## src/rtl/intc_benes_route_loader_pkg.sv

```systemverilog
// Shared constants, command codes and FSM encoding for the Benes route loader.
package intc_benes_route_loader_pkg;

  localparam int STAGE_NUM = 9;
  localparam int CYCLES    = 2;
  localparam int CMD_W     = 8;
  localparam int DATA_W    = 32;

  localparam logic [CMD_W-1:0] COMMAND_SET_ROUTE    = 8'd30;
  localparam logic [CMD_W-1:0] COMMAND_COMMIT_ROUTE = 8'd31;

  localparam int ROUTE_ERR_DROP       = 0;
  localparam int ROUTE_ERR_STAGE      = 1;
  localparam int ROUTE_ERR_INCOMPLETE = 2;

  typedef enum logic [1:0] {
    ROUTE_IDLE       = 2'd0,
    ROUTE_WAIT_DRAIN = 2'd1,
    ROUTE_SWAP       = 2'd2,
    ROUTE_STAGGER    = 2'd3
  } route_state_e;

endpackage

```

## src/rtl/intc_benes_route_loader_if.sv

```systemverilog
// Command/data port carrying route commands into the loader.
interface intc_benes_route_loader_if
  import intc_benes_route_loader_pkg::*;
();
  logic              valid;
  logic [CMD_W-1:0]  command;
  logic [DATA_W-1:0] data0;
  logic [DATA_W-1:0] data1;

  modport master (output valid, command, data0, data1);
  modport slave  (input  valid, command, data0, data1);
endinterface

```

## src/rtl/intc_benes_route_loader_shadow_bank.sv

```systemverilog
// Shadow select registers with a per-stage written mask; full mask gates a commit.
module intc_route_shadow_bank #(
  parameter int STAGE_NUM = 9,
  parameter int SEL_W     = 16,
  parameter int IDX_W     = 8
) (
  input  logic                                clk,
  input  logic                                rstn,
  input  logic                                wr_en,
  input  logic [IDX_W-1:0]                    wr_stage,
  input  logic [SEL_W-1:0]                    wr_module,
  input  logic [SEL_W-1:0]                    wr_slot,
  input  logic                                mask_clr,
  output logic [0:STAGE_NUM-1][SEL_W-1:0]     module_shadow,
  output logic [0:STAGE_NUM-1][SEL_W-1:0]     slot_shadow,
  output logic                                mask_full
);

  logic [STAGE_NUM-1:0] mask;

  // NOTE: the shadow array is reset like any control register because a
  // commit after reset must never expose stale routing to the network.
  always_ff @(posedge clk or negedge rstn) begin
    if (!rstn) begin
      module_shadow <= '0;
      slot_shadow   <= '0;
      mask          <= '0;
    end else begin
      if (mask_clr) mask <= '0;
      for (int s = 0; s < STAGE_NUM; s++) begin
        if (wr_en && wr_stage == IDX_W'(s)) begin
          module_shadow[s] <= wr_module;
          slot_shadow[s]   <= wr_slot;
          mask[s]          <= 1'b1;
        end
      end
    end
  end

  assign mask_full = &mask;

endmodule

```

## src/rtl/intc_benes_route_loader.sv

```systemverilog
// Benes route loader: decodes SET/COMMIT commands and swaps the shadow bank into
// the active bank. Optional macro INTC_ROUTE_STAGGER_EN staggers the swap per stage.
module intc_benes_route_loader
  import intc_benes_route_loader_pkg::*;
#(
  parameter int STAGE_NUM = intc_benes_route_loader_pkg::STAGE_NUM,
  parameter int SEL_W     = 16,
  parameter int CYCLES    = intc_benes_route_loader_pkg::CYCLES
) (
  input  logic                            clk,
  input  logic                            rstn,
  intc_benes_route_loader_if.slave        i_cmd,
  input  logic                            i_intc_idle,
  input  logic                            i_err_clr,
  output logic                            o_ready,
  output logic [0:STAGE_NUM-1][SEL_W-1:0] o_module_select,
  output logic [0:STAGE_NUM-1][SEL_W-1:0] o_slot_select,
  output logic [7:0]                      o_epoch,
  output logic [2:0]                      o_err
);

  localparam logic [1:0] ST_IDLE       = ROUTE_IDLE;
  localparam logic [1:0] ST_WAIT_DRAIN = ROUTE_WAIT_DRAIN;
  localparam logic [1:0] ST_SWAP       = ROUTE_SWAP;
  localparam logic [1:0] ST_STAGGER    = ROUTE_STAGGER;

  logic [1:0] state, state_nxt;
  logic [7:0] stage_idx;
  logic       is_set, is_commit, accept, stage_ok;
  logic       set_ok, commit_full, swap_done;
  logic [2:0] err_set;
  logic       mask_full;
  logic [0:STAGE_NUM-1][SEL_W-1:0] module_shadow, slot_shadow;

  logic unused_data0_hi;
  assign unused_data0_hi = ^i_cmd.data0[DATA_W-1:8];

  // NOTE: every combinational output gets a default first so no path can
  // fall through and infer a latch.
  always_comb begin
    stage_idx   = i_cmd.data0[7:0];
    is_set      = (i_cmd.command == COMMAND_SET_ROUTE);
    is_commit   = (i_cmd.command == COMMAND_COMMIT_ROUTE);
    accept      = i_cmd.valid && o_ready;
    stage_ok    = (stage_idx < 8'(STAGE_NUM));
    set_ok      = accept && is_set && stage_ok;
    commit_full = accept && is_commit && mask_full;
    err_set                       = '0;
    err_set[ROUTE_ERR_DROP]       = i_cmd.valid && !o_ready && (is_set || is_commit);
    err_set[ROUTE_ERR_STAGE]      = accept && is_set && !stage_ok;
    err_set[ROUTE_ERR_INCOMPLETE] = accept && is_commit && !mask_full;
  end

  intc_route_shadow_bank #(
    .STAGE_NUM (STAGE_NUM),
    .SEL_W     (SEL_W),
    .IDX_W     (8)
  ) u_shadow (
    .clk           (clk),
    .rstn          (rstn),
    .wr_en         (set_ok),
    .wr_stage      (stage_idx),
    .wr_module     (SEL_W'(i_cmd.data1[15:0])),
    .wr_slot       (SEL_W'(i_cmd.data1[31:16])),
    .mask_clr      (swap_done),
    .module_shadow (module_shadow),
    .slot_shadow   (slot_shadow),
    .mask_full     (mask_full)
  );

`ifdef INTC_ROUTE_STAGGER_EN
  localparam int LAST_CNT = (STAGE_NUM - 1) * CYCLES;
  localparam int CNT_W    = (LAST_CNT > 0) ? $clog2(LAST_CNT + 1) : 1;

  logic [CNT_W-1:0] stag_cnt;
  logic [0:STAGE_NUM-1][SEL_W-1:0] stage_module, stage_slot;
  logic unused_idle;
  assign unused_idle = i_intc_idle;

  assign swap_done = (state == ST_STAGGER) && (stag_cnt == CNT_W'(LAST_CNT));

  always_comb begin
    state_nxt = state;
    case (state)
      ST_IDLE:    if (commit_full) state_nxt = ST_STAGGER;
      ST_STAGGER: if (swap_done)   state_nxt = ST_IDLE;
      default:    state_nxt = ST_IDLE;
    endcase
  end

  // Staging snapshot decouples the stagger from SETs issued after the commit.
  always_ff @(posedge clk or negedge rstn) begin
    if (!rstn) begin
      stag_cnt     <= '0;
      stage_module <= '0;
      stage_slot   <= '0;
    end else if (commit_full) begin
      stag_cnt     <= '0;
      stage_module <= module_shadow;
      stage_slot   <= slot_shadow;
    end else if (state == ST_STAGGER) begin
      stag_cnt <= stag_cnt + 1'b1;
    end
  end

  always_ff @(posedge clk or negedge rstn) begin
    if (!rstn) begin
      o_module_select <= '0;
      o_slot_select   <= '0;
    end else if (state == ST_STAGGER) begin
      for (int s = 0; s < STAGE_NUM; s++) begin
        if (stag_cnt == CNT_W'(s * CYCLES)) begin
          o_module_select[s] <= stage_module[s];
          o_slot_select[s]   <= stage_slot[s];
        end
      end
    end
  end
`else
  localparam int unused_cycles = CYCLES;
  logic unused_stagger_state;
  assign unused_stagger_state = (state == ST_STAGGER);

  assign swap_done = (state == ST_SWAP);

  always_comb begin
    state_nxt = state;
    case (state)
      ST_IDLE:       if (commit_full) state_nxt = ST_WAIT_DRAIN;
      ST_WAIT_DRAIN: if (i_intc_idle) state_nxt = ST_SWAP;
      ST_SWAP:       state_nxt = ST_IDLE;
      default:       state_nxt = ST_IDLE;
    endcase
  end

  always_ff @(posedge clk or negedge rstn) begin
    if (!rstn) begin
      o_module_select <= '0;
      o_slot_select   <= '0;
    end else if (swap_done) begin
      o_module_select <= module_shadow;
      o_slot_select   <= slot_shadow;
    end
  end
`endif

  // NOTE: state registers use non-blocking assignments so every flop samples
  // pre-edge values regardless of block ordering.
  always_ff @(posedge clk or negedge rstn) begin
    if (!rstn) begin
      state   <= ST_IDLE;
      o_ready <= 1'b1;
      o_epoch <= '0;
      o_err   <= '0;
    end else begin
      state   <= state_nxt;
      o_ready <= (state_nxt == ST_IDLE);
      if (swap_done) o_epoch <= o_epoch + 8'd1;
      // A set condition in the same cycle as the clear survives it.
      o_err   <= (o_err & {3{~i_err_clr}}) | err_set;
    end
  end

endmodule

```

## src/flat_wrapper.sv

```systemverilog
// flat-port wrapper written by rule: the top's interface ports become plain ports
module intc_benes_route_loader_flat import intc_benes_route_loader_pkg::*;
#(
  parameter int STAGE_NUM = intc_benes_route_loader_pkg::STAGE_NUM,
  parameter int SEL_W     = 16,
  parameter int CYCLES    = intc_benes_route_loader_pkg::CYCLES
)
  (clk, rstn, i_intc_idle, i_err_clr, o_ready, o_module_select, o_slot_select, o_epoch, o_err, i_cmd_valid, i_cmd_command, i_cmd_data0, i_cmd_data1);
  intc_benes_route_loader_if i_cmd_i ();
  input  logic clk;
  input  logic rstn;
  input  logic i_intc_idle;
  input  logic i_err_clr;
  output logic o_ready;
  output logic [0:STAGE_NUM-1][SEL_W-1:0] o_module_select;
  output logic [0:STAGE_NUM-1][SEL_W-1:0] o_slot_select;
  output logic [7:0] o_epoch;
  output logic [2:0] o_err;
  input wire logic [$bits(i_cmd_i.valid)-1:0] i_cmd_valid;
  input wire logic [$bits(i_cmd_i.command)-1:0] i_cmd_command;
  input wire logic [$bits(i_cmd_i.data0)-1:0] i_cmd_data0;
  input wire logic [$bits(i_cmd_i.data1)-1:0] i_cmd_data1;
  assign i_cmd_i.valid = i_cmd_valid;
  assign i_cmd_i.command = i_cmd_command;
  assign i_cmd_i.data0 = i_cmd_data0;
  assign i_cmd_i.data1 = i_cmd_data1;
  intc_benes_route_loader #(.STAGE_NUM(STAGE_NUM), .SEL_W(SEL_W), .CYCLES(CYCLES)) u_core (.clk(clk), .rstn(rstn), .i_cmd(i_cmd_i), .i_intc_idle(i_intc_idle), .i_err_clr(i_err_clr), .o_ready(o_ready), .o_module_select(o_module_select), .o_slot_select(o_slot_select), .o_epoch(o_epoch), .o_err(o_err));
endmodule
```

## config.mk

```make
export PLATFORM = ihp-sg13g2
export DESIGN_NAME = intc_benes_route_loader_flat
export DESIGN_NICKNAME = d
export VERILOG_FILES = /design/src/rtl/intc_benes_route_loader_pkg.sv /design/src/rtl/intc_benes_route_loader_if.sv /design/src/rtl/intc_benes_route_loader_shadow_bank.sv /design/src/rtl/intc_benes_route_loader.sv /design/src/flat_wrapper.sv
export SDC_FILE = /design/constraint.sdc
export NUM_CORES = 1
export LEC_CHECK = 0
export BUFFER_PORTS_ARGS = -buffer_cell sg13g2_buf_2
export CORE_AREA = 20 20 276 342
export CTS_CLUSTER_DIAMETER = 30
export DETAILED_ROUTE_END_ITERATION = 12
export DIE_AREA = 0 0 296 362
export PLACE_DENSITY = 0.78
export SLEW_MARGIN = 20
export SYNTH_ARGS = -nofsm -noshare
export SYNTH_HDL_FRONTEND = slang
export SYNTH_HIERARCHICAL = 1
export SYNTH_SLANG_ARGS = --single-unit
```

## constraint.sdc

```tcl
create_clock -name clk -period 1.5 [get_ports clk]
set_input_delay 0 -clock clk [delete_from_list [all_inputs] [get_ports clk]]
set_output_delay 0 -clock clk [all_outputs]
set_load 0.05 [all_outputs]
```

## ihp-sg13g2_excerpts/config.mk

```make
# Excerpt of ihp-sg13g2/config.mk
# A value set with ?= is a default, which the design's own settings replace.
export DONT_USE_CELLS += \
sg13g2_lgcp_1 \
sg13g2_sighold \
sg13g2_slgcp_1 \
sg13g2_dfrbp_2
export IO_PLACER_V ?= Metal2
export IO_PLACER_H ?= Metal3
export MIN_ROUTING_LAYER    ?= Metal2
export MAX_ROUTING_LAYER    ?= Metal5
```

## ihp-sg13g2_excerpts/tech.lef

```lef
# Excerpt of ihp-sg13g2/lef/sg13g2_tech.lef
LAYER Metal2
  TYPE ROUTING ;
  DIRECTION VERTICAL ;
  PITCH 0.48 ;
  WIDTH 0.20 ;
END Metal2
LAYER Metal3
  TYPE ROUTING ;
  DIRECTION HORIZONTAL ;
  PITCH 0.42 ;
  WIDTH 0.20 ;
END Metal3
LAYER Metal4
  TYPE ROUTING ;
  DIRECTION VERTICAL ;
  PITCH 0.48 ;
  WIDTH 0.20 ;
END Metal4
LAYER Metal5
  TYPE ROUTING ;
  DIRECTION HORIZONTAL ;
  PITCH 0.42 ;
  WIDTH 0.20 ;
END Metal5
# Excerpt of ihp-sg13g2/lef/sg13g2_stdcell.lef
SITE CoreSite
  CLASS CORE ;
  SIZE 0.48 BY 3.78 ;
END CoreSite
```

## ihp-sg13g2_excerpts/setRC.tcl

```tcl
# Excerpt of ihp-sg13g2/setRC.tcl
# kohm/um and pF/um, for estimates until the routed wires are extracted.
set_layer_rc -layer Metal2 -resistance 2.53519E-03 -capacitance 1.69121E-04
set_layer_rc -layer Metal3 -resistance 1.54329E-03 -capacitance 1.82832E-04
set_layer_rc -layer Metal4 -resistance 6.31424E-04 -capacitance 1.66454E-04
set_layer_rc -layer Metal5 -resistance 6.84051E-04 -capacitance 8.57431E-05
set_wire_rc -signal -resistance 2.07259E-03 -capacitance 1.73072E-04
set_wire_rc -clock -resistance 2.48603E-03 -capacitance 1.44812E-04
```

## ihp-sg13g2_excerpts/cells.lib

```liberty
/* An excerpt, not the whole library; the values are those that the flow read. Cells: for some kinds
   of gate, the type with the most instances after synthesis of run 1. It also covers part of the
   worst setup path after layout of run 1. Some of that path's arcs have their delay table, in full.
   Where several tables fit an arc's edges, the slowest sets its delay; tables that set no delay on
   this path are left out. Further tables are examples, with their first few index points only.
   Everything else is left out. */
/* ihp-sg13g2/lib/sg13g2_stdcell_typ_1p20V_25C.lib */
library (sg13g2_stdcell_typ_1p20V_25C) {
  delay_model : table_lookup;
  capacitive_load_unit (1,pf);
  leakage_power_unit : "1pW";
  time_unit : "1ns";
  voltage_unit : "1V";
  nom_temperature : 25;
  nom_voltage : 1.2;
  operating_conditions (sg13g2_stdcell_typ_1p20V_25C) {
    process : 1;
    temperature : 25;
    voltage : 1.2;
  }
  lu_table_template (TIMING_DELAY_7x7ds1) {
    variable_1 : input_net_transition;
    variable_2 : total_output_net_capacitance;
  }
  power_lut_template (passive_POWER_7x1ds1) {
    variable_1 : input_transition_time;
  }
  cell (sg13g2_buf_1) {
    area : 7.2576;
    cell_leakage_power : 110.317;
    pin (X) {
      direction : "output";
      function : "A";
    }
    pin (A) {
      direction : "input";
      capacitance : 0.00226339;
    }
  }
  cell (sg13g2_dfrbpq_1) {
    area : 48.9888;
    cell_leakage_power : 510.516;
    pin (Q) {
      direction : "output";
      function : "IQ";
    }
    pin (CLK) {
      direction : "input";
      capacitance : 0.00276968;
      internal_power () {
        rise_power (passive_POWER_7x1ds1) {
          index_1 ("0.0186, 0.0966");
          values ( \
            "0.0110468, 0.0106605" \
          );
        }
      }
    }
    pin (D) {
      direction : "input";
      capacitance : 0.00141962;
    }
    pin (RESET_B) {
      direction : "input";
      capacitance : 0.00508666;
    }
    ff (IQ,IQN) {
      clear : "RESET_B'";
      clocked_on : "CLK";
      next_state : "D";
    }
  }
  cell (sg13g2_dlygate4sd3_1) {
    area : 16.3296;
    pin (X) {
      direction : "output";
      function : "A";
      timing () {
        related_pin : "A";
        timing_sense : positive_unate;
        timing_type : combinational;
        cell_fall (TIMING_DELAY_7x7ds1) {
          index_1 ("0.0186, 0.0966, 0.174, 0.3294, 0.6408, 1.263, 2.5074");
          index_2 ("0.001, 0.0234, 0.039, 0.0648, 0.108, 0.18, 0.3");
          values ( \
            "0.35893, 0.437052, 0.476526, 0.536837, 0.634141, 0.794506, 1.061", \
            "0.402075, 0.480173, 0.51913, 0.579847, 0.677245, 0.837373, 1.10383", \
            "0.438218, 0.516379, 0.555918, 0.616099, 0.71346, 0.873871, 1.14025", \
            "0.499116, 0.577275, 0.61644, 0.677031, 0.774362, 0.93469, 1.20117", \
            "0.593103, 0.671387, 0.710501, 0.770994, 0.868489, 1.02876, 1.29527", \
            "0.727564, 0.805561, 0.84478, 0.905353, 1.00285, 1.16316, 1.42966", \
            "0.90967, 0.988401, 1.02775, 1.08858, 1.18601, 1.34632, 1.61288" \
          );
        }
      }
    }
    pin (A) {
      direction : "input";
      capacitance : 0.00150175;
    }
  }
  cell (sg13g2_mux2_1) {
    area : 18.144;
    cell_leakage_power : 246.339;
    pin (X) {
      direction : "output";
      function : "(!S*A0)+(S*A1)";
      timing () {
        related_pin : "S";
        timing_sense : negative_unate;
        timing_type : combinational;
        when : "(A0 * !A1)";
        cell_rise (TIMING_DELAY_7x7ds1) {
          index_1 ("0.0186, 0.0966, 0.174, 0.3294, 0.6408, 1.263, 2.5074");
          index_2 ("0.001, 0.0234, 0.039, 0.0648, 0.108, 0.18, 0.3");
          values ( \
            "0.115562, 0.184804, 0.228487, 0.300162, 0.420002, 0.619189, 0.950864", \
            "0.148863, 0.218209, 0.261906, 0.333675, 0.453421, 0.652689, 0.984593", \
            "0.169573, 0.238893, 0.282511, 0.354227, 0.473924, 0.673092, 1.00505", \
            "0.198968, 0.268352, 0.312032, 0.383808, 0.503451, 0.702602, 1.03451", \
            "0.239616, 0.309238, 0.352924, 0.424786, 0.544443, 0.743686, 1.07545", \
            "0.291374, 0.361519, 0.405289, 0.477068, 0.596893, 0.796155, 1.12786", \
            "0.354329, 0.426147, 0.46997, 0.541779, 0.661602, 0.861093, 1.19323" \
          );
        }
      }
    }
    pin (A0) {
      direction : "input";
      capacitance : 0.00278055;
    }
    pin (A1) {
      direction : "input";
      capacitance : 0.00288461;
    }
    pin (S) {
      direction : "input";
      capacitance : 0.00505031;
    }
  }
  cell (sg13g2_nand4_1) {
    area : 10.8864;
    pin (Y) {
      direction : "output";
      function : "!(A*B*C*D)";
      timing () {
        related_pin : "B";
        timing_sense : negative_unate;
        timing_type : combinational;
        cell_fall (TIMING_DELAY_7x7ds1) {
          index_1 ("0.0186, 0.0966, 0.174, 0.3294, 0.6408, 1.263, 2.5074");
          index_2 ("0.001, 0.0234, 0.039, 0.0648, 0.108, 0.18, 0.3");
          values ( \
            "0.0712232, 0.249198, 0.371532, 0.573904, 0.912287, 1.4768, 2.41725", \
            "0.0971045, 0.281225, 0.404159, 0.607289, 0.945852, 1.51009, 2.45048", \
            "0.115536, 0.311595, 0.435433, 0.638403, 0.97753, 1.54208, 2.48256", \
            "0.142168, 0.366828, 0.495835, 0.701153, 1.0408, 1.60588, 2.54714", \
            "0.179651, 0.458491, 0.602686, 0.821321, 1.16821, 1.73442, 2.67545", \
            "0.235331, 0.597597, 0.774187, 1.02576, 1.4034, 1.98936, 2.93715", \
            "0.322433, 0.80121, 1.02814, 1.34115, 1.78887, 2.44142, 3.4374" \
          );
        }
      }
    }
    pin (A) {
      direction : "input";
      capacitance : 0.00287103;
    }
    pin (B) {
      direction : "input";
      capacitance : 0.00301034;
    }
    pin (C) {
      direction : "input";
      capacitance : 0.00302907;
    }
    pin (D) {
      direction : "input";
      capacitance : 0.00299934;
    }
  }
}
```

======== Use of the excerpt's cells after synthesis of run 1 ========
instances and area
  library cell      number  total area (um2)
  dfrbpq_1          599     29344.3
  mux2_1            567     10287.6
  buf_1             33      239.5
  nand4_1           8       87.1
  other types (28)  164     2894.0
  total             1371    42852.5

======== Cell delays on the worst setup path of the routed design of run 1 ========
Loads are pin plus wire capacitance. Wire resistance can move a delay away from a plain table lookup.
start of the path
  path kind ............................... input -> register
  arrival at the input port ............... 0.0000 ns
arcs
  library cell   arc       edge in and out  wire delay to the input (ns)  input slew (ns)  fanout  load capacitance (pF)  cell delay (ns)
  buf_2          A to X    fall to fall     0.0000                        0.0001           1       0.0076                 0.0613
  dlygate4sd3_1  A to X    fall to fall     0.0001                        0.0241           1       0.0079                 0.3859
  or2_1          B to X    fall to fall     0.0001                        0.0505           3       0.0166                 0.1443
  nor4_2         C to Y    fall to rise     0.0002                        0.0676           2       0.0154                 0.1935
  nor2b_2        B_N to Y  rise to rise     0.0003                        0.1858           2       0.0082                 0.1660
  nor2b_2        B_N to Y  rise to rise     0.0000                        0.0658           5       0.0320                 0.1933
  buf_1          A to X    rise to rise     0.0003                        0.1472           1       0.0054                 0.1096
  nand4_1        B to Y    rise to fall     0.0001                        0.0357           1       0.0055                 0.1129
  buf_2          A to X    fall to fall     0.0001                        0.1237           2       0.0267                 0.1411
  buf_16         A to X    fall to fall     0.0003                        0.0548           8       0.1511                 0.1049
  buf_8          A to X    fall to fall     0.0024                        0.0448           8       0.0523                 0.0933
  mux2_1         S to X    fall to rise     0.0007                        0.0345           1       0.0074                 0.1422
end of the path
  arrival ................................. 1.8530 ns
  required time ........................... 1.7108 ns
  path slack .............................. -0.1422 ns

==> results of run 1 <==
==> worst min-delay path: cells and delay by family <==
kind | cells | cell delay, ns
compound gates | 1 | 0.07
buf+inv | 2 | 0.16
simple gates | 2 | 0.17
==> cell type report <==
cell class	instances	area [um^2]
clock buffer	163	7000
inverter	17	105
multi-input combinational	653	11300
timing repair buffer	714	8280
clock inverter	48	332
fill	2880	24900
sequential	599	29300
==> timing repair <==
action	in CTS	in global routing
endpoints found under the setup margin	284	286
setup buffers	12	18
resized for setup	34	67
hold buffers	46	0
hold endpoints to repair	82	0
pin swaps	1	3
==> logic make-up (layout without fill, tap and decap cells) <==
logic type,count (synthesis),in the layout,synth area share (%)
AO/OA/AOI/OAI,14,14,0.322
XOR/XNOR,8,8,0.271
AND/OR/NAND/NOR,55,55,1.34
buffers and inverters,119,942,5.16
multiplexers,576,576,24.4
flip-flops,599,599,68.5
==> per-layer routing <==
| layer | track usage, % | share of wire [%] | up-vias |
|---|---|---|---|
| Metal1 | - | - | 6915 |
| Metal5 | 0 | 0.014 | - |
| Metal2 | 26.3 | 52 | 7000 |
| Metal3 | 18.0 | 47 | 187 |
| Metal4 | 0.0239 | 1.4 | 2 |
==> layout by cell type (no fill, tap or decap), types with 5 or more instances in the layout <==
cell type,synthesis,routed
sg13g2_mux2_1,567,567
sg13g2_buf_16,21,176
sg13g2_nand2b_1,5,5
sg13g2_mux2_2,9,9
sg13g2_nor4_1,6,5
sg13g2_nor2b_1,8,7
sg13g2_nor3_1,5,5
sg13g2_inv_1,16,41
sg13g2_dlygate4sd3_1,0,46
sg13g2_xnor2_1,5,5
sg13g2_o21ai_1,10,10
sg13g2_nand4_1,8,8
sg13g2_dfrbpq_1,599,598
sg13g2_buf_4,16,12
sg13g2_inv_2,0,15
sg13g2_buf_1,33,189
sg13g2_buf_2,5,393
sg13g2_inv_4,0,8
sg13g2_buf_8,27,61
==> stage by stage <==
| stage | total power [mW] | utilization, % |
|---|---|---|
| final | 43.2 | 69.4 |
| after global routing | 43.9 | 69.4 |
| after global placement | 22.3 | 57.7 |
| after floorplan | 21.9 | - |
| after detailed placement | 22.4 | 57.7 |
| after CTS | 43.2 | 68.3 |
==> worst max path at each step <==
stage | endpoint | slack (ns) | cells after the start
after global routing | u_core/u_shadow/slot_shadow[49]$_DFFE_PN0P_ | -0.24 | 8
final | u_core/u_shadow/slot_shadow[104]$_DFFE_PN0P_ | -0.14 | 12
after global placement | u_core/u_shadow/slot_shadow[49]$_DFFE_PN0P_ | -0.17 | 9
after detailed placement | u_core/u_shadow/slot_shadow[35]$_DFFE_PN0P_ | -0.17 | 8
after CTS | u_core/u_shadow/slot_shadow[98]$_DFFE_PN0P_ | -0.05 | 9
after floorplan | u_core/u_shadow/module_shadow[117]$_DFFE_PN0P_ | 0.14 | 8
==> state kept, by name, summed over array words and instances, names as in the netlist <==
name	flops
u_core/o_epoch	8
u_core/o_err	3
u_core/o_module_select	144
u_core/o_ready	1
u_core/o_slot_select	144
u_core/state	2
u_core/u_shadow/mask	9
u_core/u_shadow/module_shadow	144
u_core/u_shadow/slot_shadow	144
==> synth_stat cells <==
library cell	n	area share, %
sg13g2_buf_1	33	0.56
sg13g2_or3_1	1	0.030
sg13g2_nor2b_1	8	0.17
sg13g2_nand2b_2	1	0.034
sg13g2_or2_1	4	0.085
sg13g2_mux2_1	567	24
sg13g2_nand2_1	3	0.051
sg13g2_a21o_1	3	0.089
sg13g2_mux2_2	9	0.42
sg13g2_nand2b_1	5	0.11
sg13g2_nor4_1	6	0.15
sg13g2_dfrbpq_1	599	68
sg13g2_xor2_1	3	0.10
sg13g2_buf_16	21	2.2
sg13g2_buf_8	27	1.5
sg13g2_nor4_2	1	0.051
sg13g2_nand3_1	1	0.021
sg13g2_inv_1	16	0.20
sg13g2_nor3_2	1	0.038
sg13g2_a21oi_1	1	0.021
sg13g2_or4_1	4	0.14
sg13g2_buf_2	5	0.11
sg13g2_buf_4	16	0.54
sg13g2_and2_1	1	0.021
sg13g2_nor2_1	3	0.051
sg13g2_xnor2_1	5	0.17
sg13g2_nor3_1	5	0.11
sg13g2_inv_8	1	0.042
sg13g2_nand4_1	8	0.20
sg13g2_o21ai_1	10	0.21
sg13g2_nor2b_2	1	0.030
sg13g2_nand3b_1	2	0.059
==> power groups by stage <==
stage | logic, mW | registers, mW | clock network [mW]
6_report | 0.626 | 21.6 | 21.0
5_1_grt | 0.673 | 21.6 | 21.6
4_1_cts | 0.618 | 21.6 | 21.0
3_5_place_dp | 0.539 | 21.8 | 0
3_3_place_gp | 0.522 | 21.8 | 0
2_1_floorplan | 0.105 | 21.8 | 0
==> impl_metrics.csv, run 1 <==
group,metric,value,unit
outcome,run_status,"finished, violations left",
outcome,violations,"fanout limit, setup timing",
final_layout,post_route_cells_drive_above_1_share,31.1,%
setup_path,reg2reg_path_depth,10,
global_routing,largest_net_degree_at_the_start_of_global_routing,17,
setup_path,worstSetupStartpointType,"primary input",
power,power_density,767,nW/um^2
sta,finalWorstSetupSlack,-0.142,ns
placed_design,numPortBuffers,352,
setup_path,regToRegSetupSlack,-0.13,ns
routing,metal3_wirelength,43100,um
floorplan,starting_density_of_the_core,52.8,%
clock_tree,h_tree_depth_reported_by_cts,4,
floorplan,die_y,362,um
job,max-cap-violations,0,
setup_path,worst-setup-path-type,"primary input to flop",
yosys,mappedNetlistArea,42900,um^2
global_routing,first_global_vias,15300,
routing,route.vias.total,14100,
sta,period_share,109,%
power,power.share.switching,14.8,%
global_routing,grt_first_pass_wirelength,132000,um
yosys,synthCells,1371,
final_layout,final-instance-count-excl-fill,2194,
yosys,synthesis.area_per_instance,31.3,um^2
setup_path,worst_path_max_delay_cell,"sg13g2_dlygate4sd3_1",
clock_tree,clock-root-buffer,"sg13g2_buf_16",
setup_path,crit_path_max_incr_delay,0.39,ns
global_routing,grt_overflow_total,0,
setup_path,r2r-start,"u_core/o_ready$_DFF_PN1_",
floorplan,n_tap_cell,0,
yosys,yosysWarnings,5,
yosys,register_bit_total_from_synthesis,599,
sta,clock_skews,0.00866,ns
clock_tree,cts_buffers,128,
setup_path,timing.critical_path.arrival,1.85,ns
setup_path,startpoint,"i_cmd_command[7]",
routing,wire_per_inst,42.1,um
clock_tree,clock_sink_count,599,
worst_hold_path,min_delay_path_depth,5,
sta,drv_fanout,1,
sta,grt_setup_unrepaired,"true",
global_routing,grt.total_usage,10.9,%
routing,drt_pre_antenna_iters,5,
final_layout,antenna-diode-count,0,
worst_hold_path,capture_endpoint_of_the_worst_hold_path,"u_core/o_ready$_DFF_PN1_",
power,share_comb_of_total_power,1.4,%
sta,finalHoldWorstSlack,0.101,ns
floorplan,design.die.area,107000,um^2
yosys,netlist-cell-type-count,32,
setup_path,critPathTopFamily,"buffers and inverters",
global_routing,antenna_found_initial,0,
sta,final_max_slew_viol_count,0,
sta,setup_viol,288,
setup_path,critical_path_buf_inv_count,6,
routing,first_iter_violations,724,
placed_design,post-place-cells,1912,
setup_path,rr_endpoint,"u_core/u_shadow/slot_shadow[104]$_DFFE_PN0P_",
placed_design,placedInstanceArea,46900,um^2
power,power.internal,36.8,mW
clock_tree,clk_transition_reported_paths,0.02,ns
clock_tree,clk_latency,0.34,ns
power,share_seq_of_total_power,50.1,%
floorplan,num_io_pins,377,
clock_tree,max_root_sink_buffers,3,
sta,transition_time_of_the_tightest_slew_check_pin,0.358,ns
final_layout,area_delta_synth_final,31.6,%
routing,route.layer.metal2.wl,48000,um
final_layout,final_cell_area,56400,um^2
power,switching_power,6.38,mW
routing,wl_metal4,1300,um
final_layout,finish.net_count,2190,
routing,route.detailed.vias_per_inst,6.43,
clock_tree,tritoncts,"done",
routing,drt.antenna.violating_nets,0,
power,peakVddDrop,0.0146,V
setup_path,worstSetupEndpointType,"flop",
sta,min_period,1.64,ns
routing,drcViolationCount,0,
sta,final.setup.tns,-23.60,ns
yosys,synth.yosys.seq_area_share,68.5,%
sta,report.final.hold_viol_count,0,
routing,postRouteWirelength,92500,um
setup_path,cp_data_required_time,1.71,ns
power,power.leakage,2200,nW
placed_design,detailedPlacementHpwl,64400,um
floorplan,rows,84,
power,power_frac_clock,48.5,%
sta,worst_slew_margin_rel,85.7,%
floorplan,fp.dieW,296,um
placed_design,gpl_congestion,0.611,
sta,maxClockFrequency,609,MHz
yosys,synthesis.nets,1448,
placed_design,dp_worst_setup_slack,-0.169,ns
setup_path,timing.critical_path.fanout_max,8,
floorplan,area_of_the_core,81200,um^2
worst_hold_path,hold_path.class,"primary input to flop",
setup_path,cp_cell_sequence,"buf_2 > dlygate4sd3_1 > or2_1 > nor4_2 > nor2b_2 > nor2b_2 > buf_1 > nand4_1 > buf_2 > buf_16 > buf_8 > mux2_1",
worst_hold_path,min_from,"i_cmd_command[2]",
No activity file was read; power rests on OpenSTA's default activity.
==> run 2, diff against run 1 <==
Settings changed: HOLD_SLACK_MARGIN set to 0.12.
==> run 2 against run 1 <==
Effect of this change:
- the run still ends with fanout limit, setup timing unresolved
- worst setup slack got worse by 0.051 ns
- count of clock-buffer cells in the layout is the same
- core utilization increased by 0.17 points
- design area up 0.24%
- sequential share of layout area down 0.13 points
- critical path depth is 1 lower
- flip-flop and latch count did not move
- final cell count increased by 0.18%
- critical path type unchanged
- highest routed layer unchanged
==> impl_metrics.csv, run 2 (synthesis results as in run 1) <==
group,metric,value,unit
clock_tree,h_tree_depth_reported_by_cts,4,
setup_path,timing.critical_path.arrival,1.91,ns
power,power_density,765,nW/um^2
placed_design,numPortBuffers,352,
global_routing,grt_overflow_total,0,
sta,grt_setup_unrepaired,"true",
routing,drt_pre_antenna_iters,4,
placed_design,gpl_congestion,0.611,
routing,drcViolationCount,0,
clock_tree,clk_transition_reported_paths,0.02,ns
setup_path,critical_path_buf_inv_count,5,
power,peakVddDrop,0.0147,V
floorplan,area_of_the_core,81200,um^2
setup_path,worstSetupEndpointType,"flop",
sta,report.final.hold_viol_count,0,
floorplan,n_tap_cell,0,
outcome,violations,"fanout limit, setup timing",
outcome,run_status,"finished, violations left",
final_layout,most-common-layout-cells,"599 x sg13g2_dfrbpq_1, 567 x sg13g2_mux2_1, 392 x sg13g2_buf_2",
setup_path,crit_path_max_incr_delay,0.41,ns
floorplan,design.die.area,107000,um^2
global_routing,grt-busiest-layer,"Metal2",
floorplan,num_io_pins,377,
clock_tree,tritoncts,"done",
sta,period_share,113,%
final_layout,antenna-diode-count,0,
setup_path,cp_cell_sequence,"buf_2 > dlygate4sd3_1 > or2_1 > nor4_2 > nor2b_2 > nor2b_2 > buf_1 > nand4_1 > buf_8 > buf_8 > mux2_1",
final_layout,post_route_cells_drive_above_1_share,31.0,%
final_layout,final_cell_area,56500,um^2
sta,min_period,1.69,ns
setup_path,reg2reg_path_depth,9,
global_routing,antenna_found_initial,0,
sta,final_max_slew_viol_count,0,
clock_tree,cts_buffers,128,
floorplan,starting_density_of_the_core,52.8,%
final_layout,finish.net_count,2194,
sta,finalHoldWorstSlack,0.144,ns
sta,setup_viol,290,
setup_path,cp_data_required_time,1.72,ns
routing,drt.antenna.violating_nets,0,
power,overall_power_consumption,43.3,mW
placed_design,post-place-cells,1912,
sta,final.setup.tns,-29.37,ns
setup_path,r2r-start,"u_core/o_ready$_DFF_PN1_",
placed_design,placedInstanceArea,46900,um^2
routing,route.vias.total,14200,
job,max-cap-violations,0,
routing,wire_per_inst,42.2,um
power,power.leakage,2190,nW
routing,first_iter_violations,710,
global_routing,first_global_vias,15300,
routing,postRouteWirelength,92700,um
sta,transition_time_of_the_tightest_slew_check_pin,0.382,ns
setup_path,critPathTopFamily,"simple AND/OR/NAND/NOR gates",
sta,clock_skews,0.00995,ns
setup_path,timing.critical_path.fanout_max,7,
placed_design,detailedPlacementHpwl,64400,um
floorplan,fp.dieW,296,um
routing,route.detailed.vias_per_inst,6.45,
worst_hold_path,min_from,"i_cmd_data0[5]",
setup_path,worstSetupStartpointType,"primary input",
final_layout,final-instance-count-excl-fill,2198,
sta,worst_slew_margin_rel,84.8,%
global_routing,metal4_usage,0.0319,%
sta,finalWorstSetupSlack,-0.193,ns
setup_path,regToRegSetupSlack,-0.15,ns
worst_hold_path,hold_path.class,"primary input to flop",
global_routing,grt.metal2_usage,26.4,%
floorplan,rows,84,
global_routing,globalRoutemetal3Util,18.0,%
floorplan,die_y,362,um
final_layout,most_common_library_cell_in_the_layout_ignoring_fill_and_taps,"sg13g2_dfrbpq_1",
clock_tree,clk_latency,0.34,ns
final_layout,area_delta_synth_final,31.9,%
global_routing,largest_net_degree_at_the_start_of_global_routing,17,
global_routing,grt_first_pass_wirelength,132000,um
sta,maxClockFrequency,591,MHz
setup_path,worst-setup-path-type,"primary input to flop",
clock_tree,clock-root-buffer,"sg13g2_buf_16",
worst_hold_path,min_delay_path_depth,5,
worst_hold_path,capture_endpoint_of_the_worst_hold_path,"u_core/u_shadow/mask[4]$_DFFE_PN0P_",
clock_tree,clock_sink_count,599,
setup_path,rr_endpoint,"u_core/u_shadow/slot_shadow[131]$_DFFE_PN0P_",
setup_path,worst_path_max_delay_cell,"sg13g2_dlygate4sd3_1",
global_routing,grt.total_usage,10.9,%
sta,drv_fanout,1,
clock_tree,max_root_sink_buffers,3,
run 2: cell types whose count changed in the layout (fill, tap and decap cells not counted):
cell / delta
sg13g2_dlygate4sd3_1: +4
sg13g2_buf_8: +3
sg13g2_buf_4: -2
sg13g2_buf_1: -1
sg13g2_buf_16: +1
sg13g2_buf_2: -1
sg13g2_dfrbpq_1: +1
sg13g2_dfrbpq_2: -1
run 2: layout make-up:
cell class                      count  area (um^2)
Clock buffer                      163         7000
Inverter                           17          105
Multi-Input combinational cell    653        11300
Clock inverter                     48          332
Sequential cell                   599        29300
Timing Repair Buffer              718         8420
Fill cell                        2865        24700
run 2: worst min-delay path, stage by stage:
cell	delay (ns)
sg13g2_buf_2	0.08
sg13g2_nor2b_2	0.06
sg13g2_nand4_1	0.08
sg13g2_buf_1	0.15
sg13g2_o21ai_1	0.07
run 2: worst max path at each step:
| stage | startpoint | to | slack, ns | depth (start not counted) |
|---|---|---|---|---|
| 6_report | i_cmd_command[7] | u_core/u_shadow/slot_shadow[131]$_DFFE_PN0P_ | -0.19 | 11 |
| 5_1_grt | u_core/o_ready$_DFF_PN1_ | u_core/u_shadow/slot_shadow[134]$_DFFE_PN0P_ | -0.23 | 9 |
| 4_1_cts | u_core/o_ready$_DFF_PN1_ | u_core/u_shadow/slot_shadow[98]$_DFFE_PN0P_ | -0.05 | 9 |
| 3_5_place_dp | u_core/o_ready$_DFF_PN1_ | u_core/u_shadow/slot_shadow[35]$_DFFE_PN0P_ | -0.17 | 8 |
| 3_3_place_gp | i_cmd_valid | u_core/u_shadow/slot_shadow[49]$_DFFE_PN0P_ | -0.17 | 9 |
| 2_1_floorplan | u_core/o_ready$_DFF_PN1_ | u_core/u_shadow/module_shadow[117]$_DFFE_PN0P_ | 0.14 | 8 |
run 2: power breakdown:
part           switching, mW  internal, mW
sequential           0.00919          21.6
clock                   5.96          15.0
combinational          0.432         0.202
total                   6.40          36.8
run 2: through the flow:
stage | setup WS [ns] | utilization (%)
2_1_floorplan | 0.143 | -
3_3_place_gp | -0.170 | 57.7
3_5_place_dp | -0.169 | 57.7
4_1_cts | -0.0495 | 68.3
5_1_grt | -0.228 | 69.6
6_report | -0.193 | 69.6
run 2: timing repair:
action,CTS,global route
gates resized for setup,34,71
endpoints found under the hold margin,207,1
endpoints found under the setup margin,284,281
gates cloned,0,0
setup buffers,12,17
hold buffers,49,1
pin swaps,1,3
run 2: layer usage:
metal	wire [um]	share of wire, %
Metal5	29	0.031
Metal3	43100	46
Metal2	48100	52
Metal4	1450	1.6
==> run 3, diff against run 2 <==
Settings changed: ABC_AREA set to 1, CORE_AREA 20 20 276 342 to 20 20 283 351, DIE_AREA 0 0 296 362 to 0 0 303 371, PLACE_DENSITY 0.78 to 0.77.
==> run 3 against run 2 <==
Effect of this change:
- area after synthesis increased by 5.4%
- flip-flop and latch count did not move
- clock skew rose by 0.0087 ns
- die area increased by 4.9%
- wire length increased by 40%
- the flow still finishes with violations (fanout limit, setup timing)
- design area is 14% higher
- total power increased by 12%
- largest power group is now clock
- sequential share of layout area shrank 6.2 points
- register-to-register slack lost 0.14 ns
==> impl_metrics.csv, run 3 <==
group,metric,value,unit
outcome,run_status,"finished, violations left",
outcome,violations,"fanout limit, setup timing",
clock_tree,clk_transition_reported_paths,0.03,ns
sta,grt_setup_unrepaired,"true",
global_routing,antenna_found_initial,0,
power,power.leakage,2130,nW
floorplan,num_io_pins,377,
sta,maxClockFrequency,558,MHz
yosys,register_bit_total_from_synthesis,599,
yosys,synthesis.area_per_instance,22.3,um^2
final_layout,area_delta_synth_final,42.1,%
final_layout,final_core_util,75.2,%
power,overall_power_consumption,48.4,mW
setup_path,worst-setup-path-type,"flop to flop",
setup_path,worstSetupStartpointType,"flop",
clock_tree,cts_buffers,164,
final_layout,finish.net_count,2952,
final_layout,final_cell_area,64200,um^2
final_layout,most-common-layout-cells,"599 x sg13g2_dfrbpq_1, 404 x sg13g2_nand2_2, 401 x sg13g2_buf_2",
setup_path,regToRegSetupSlack,-0.29,ns
yosys,synthesis.nets,2103,
global_routing,largest_net_degree_at_the_start_of_global_routing,17,
routing,postRouteWirelength,130000,um
global_routing,grt_overflow_total,0,
power,peakVddDrop,0.0298,V
routing,route.layer.metal2.wl,65500,um
floorplan,die_y,371,um
setup_path,r2r-start,"u_core/o_ready$_DFF_PN1_",
yosys,synthMostInstantiatedCell,"sg13g2_dfrbpq_1",
yosys,synth.yosys.seq_area_share,65.0,%
routing,route.vias.total,20700,
floorplan,design.die.area,112000,um^2
sta,finalHoldWorstSlack,0.189,ns
sta,transition_time_of_the_tightest_slew_check_pin,0.370,ns
clock_tree,h_tree_depth_reported_by_cts,5,
placed_design,placedInstanceArea,50400,um^2
floorplan,n_tap_cell,0,
floorplan,starting_density_of_the_core,52.9,%
routing,wl_metal4,12800,um
sta,finalWorstSetupSlack,-0.293,ns
clock_tree,tritoncts,"done",
yosys,synth_top_cells_by_count,"599 x sg13g2_dfrbpq_1, 389 x sg13g2_nand2_1, 302 x sg13g2_nand3_1",
yosys,mappedNetlistArea,45200,um^2
final_layout,total_area_of_multi_input_combinational_cells,14300,um^2
final_layout,post_route_cells_drive_above_1_share,40.3,%
clock_tree,clock_sink_count,599,
yosys,yosysWarnings,5,
sta,final.setup.tns,-47.67,ns
yosys,netlist-cell-type-count,27,
clock_tree,max_root_sink_buffers,4,
placed_design,numPortBuffers,352,
routing,first_iter_violations,1750,
job,max-cap-violations,0,
placed_design,dp_worst_setup_slack,-0.118,ns
setup_path,timing.critical_path.fanout_max,8,
yosys,synthCells,2026,
sta,final_max_slew_viol_count,0,
routing,drt.antenna.violating_nets,0,
routing,wire_per_inst,43.8,um
setup_path,crit_path_end,"u_core/u_shadow/module_shadow[135]$_DFFE_PN0P_",
routing,route.detailed.vias_per_inst,7.00,
yosys,yosys.area.top_type,"sg13g2_dfrbpq_1",
setup_path,worstSetupEndpointType,"flop",
global_routing,grt_first_pass_wirelength,168000,um
clock_tree,clock-root-buffer,"sg13g2_buf_16",
setup_path,cp_data_required_time,1.77,ns
placed_design,post-place-cells,2614,
floorplan,area_of_the_core,85400,um^2
power,power_density,754,nW/um^2
final_layout,antenna-diode-count,0,
sta,min_period,1.79,ns
yosys,netlist.area_leader.share,65.0,%
clock_tree,clk_latency,0.40,ns
setup_path,startpoint,"u_core/o_ready$_DFF_PN1_",
placed_design,detailedPlacementHpwl,75400,um
yosys,largest_cells_by_area_after_synthesis,"sg13g2_dfrbpq_1 65%, sg13g2_mux2_1 12%, sg13g2_nand2_1 6.3%",
routing,metal3_wirelength,51200,um
setup_path,timing.critical_path.arrival,2.06,ns
global_routing,first_global_vias,19800,
final_layout,filler_cell_count,2732,
sta,setup_viol,296,
sta,drv_fanout,1,
final_layout,most_common_library_cell_in_the_layout_ignoring_fill_and_taps,"sg13g2_dfrbpq_1",
yosys,synthFlopType,"sg13g2_dfrbpq_1",
worst_hold_path,hold_path.class,"primary input to flop",
floorplan,fp.dieW,303,um
setup_path,rr_endpoint,"u_core/u_shadow/module_shadow[135]$_DFFE_PN0P_",
global_routing,grt.total_usage,13.1,%
sta,period_share,120,%
floorplan,rows,86,
sta,report.final.hold_viol_count,0,
setup_path,reg2reg_path_depth,14,
placed_design,gpl_congestion,0.570,
routing,drcViolationCount,0,
final_layout,sequential_cell_area,29300,um^2
final_layout,final-instance-count-excl-fill,2960,
sta,worst_slew_margin_rel,85.3,%
routing,drt_pre_antenna_iters,7,
sta,clock_skews,0.0187,ns
==> run 3: power by group <==
group	internal (mW)	switching (mW)	total, mW
clock network	18.8	7.17	26.0
registers	21.6	0.00657	21.6
logic	0.205	0.548	0.753
total	40.7	7.72	48.4
==> run 3: layout make-up <==
cell class              count  share of cell area, %
repair buffers            850                   17.5
inverters                  27                  0.243
multi-input cells        1233                   22.3
clock buffers             199                   13.6
flip-flops and latches    599                   45.7
clock inverters            52                  0.597
==> run 3: layer usage <==
| layer | share of wire, % | track usage, % |
|---|---|---|
| Metal3 | 39 | 19.2 |
| Metal4 | 9.9 | 1.54 |
| Metal2 | 51 | 33.5 |
| Metal5 | 0.20 | 0 |
==> run 3: how the worst min path moves through the flow <==
stage / startpoint / to / slack (ns) / cells past startpoint
detailed placement: i_intc_idle / u_core/state[1]$_DFF_PN0_ / 0.17 / 3
finish: i_cmd_data1[24] / u_core/u_shadow/slot_shadow[88]$_DFFE_PN0P_ / 0.19 / 4
floorplan: rstn / u_core/o_epoch[0]$_DFFE_PN0P_ / 0.1 / 0
global route: i_cmd_data1[11] / u_core/u_shadow/module_shadow[11]$_DFFE_PN0P_ / 0.13 / 4
CTS: i_cmd_data1[13] / u_core/u_shadow/module_shadow[13]$_DFFE_PN0P_ / 0.13 / 4
global placement: i_intc_idle / u_core/state[1]$_DFF_PN0_ / 0.17 / 3
==> run 3: repair_timing <==
item / 4_1_cts / 5_1_grt
pin swaps: 29 / 145
setup buffers: 30 / 31
hold endpoints to repair: 292 / 0
setup endpoints to repair: 278 / 300
hold buffers: 47 / 0
resized for setup: 138 / 273
==> run 3: cells by family after synthesis <==
family,after synthesis,share of synthesized area (%)
xor+xnor,4,0.129
mux,288,11.6
flops,599,65.0
simple gates,927,18.0
compound gates,14,0.289
buf+inv,194,5.03
==> run 3: worst max-delay path: stages, from the launching register on <==
cell	delay [ns]
sg13g2_dfrbpq_1	0.17
sg13g2_inv_2	0.03
sg13g2_nand4_1	0.15
sg13g2_buf_1	0.13
sg13g2_nor3_2	0.09
sg13g2_nor2b_2	0.14
sg13g2_nand2_2	0.08
sg13g2_buf_1	0.09
sg13g2_nor3_2	0.12
sg13g2_buf_8	0.16
sg13g2_buf_8	0.10
sg13g2_buf_16	0.07
sg13g2_buf_16	0.07
sg13g2_nand3_1	0.16
sg13g2_nand2_1	0.08
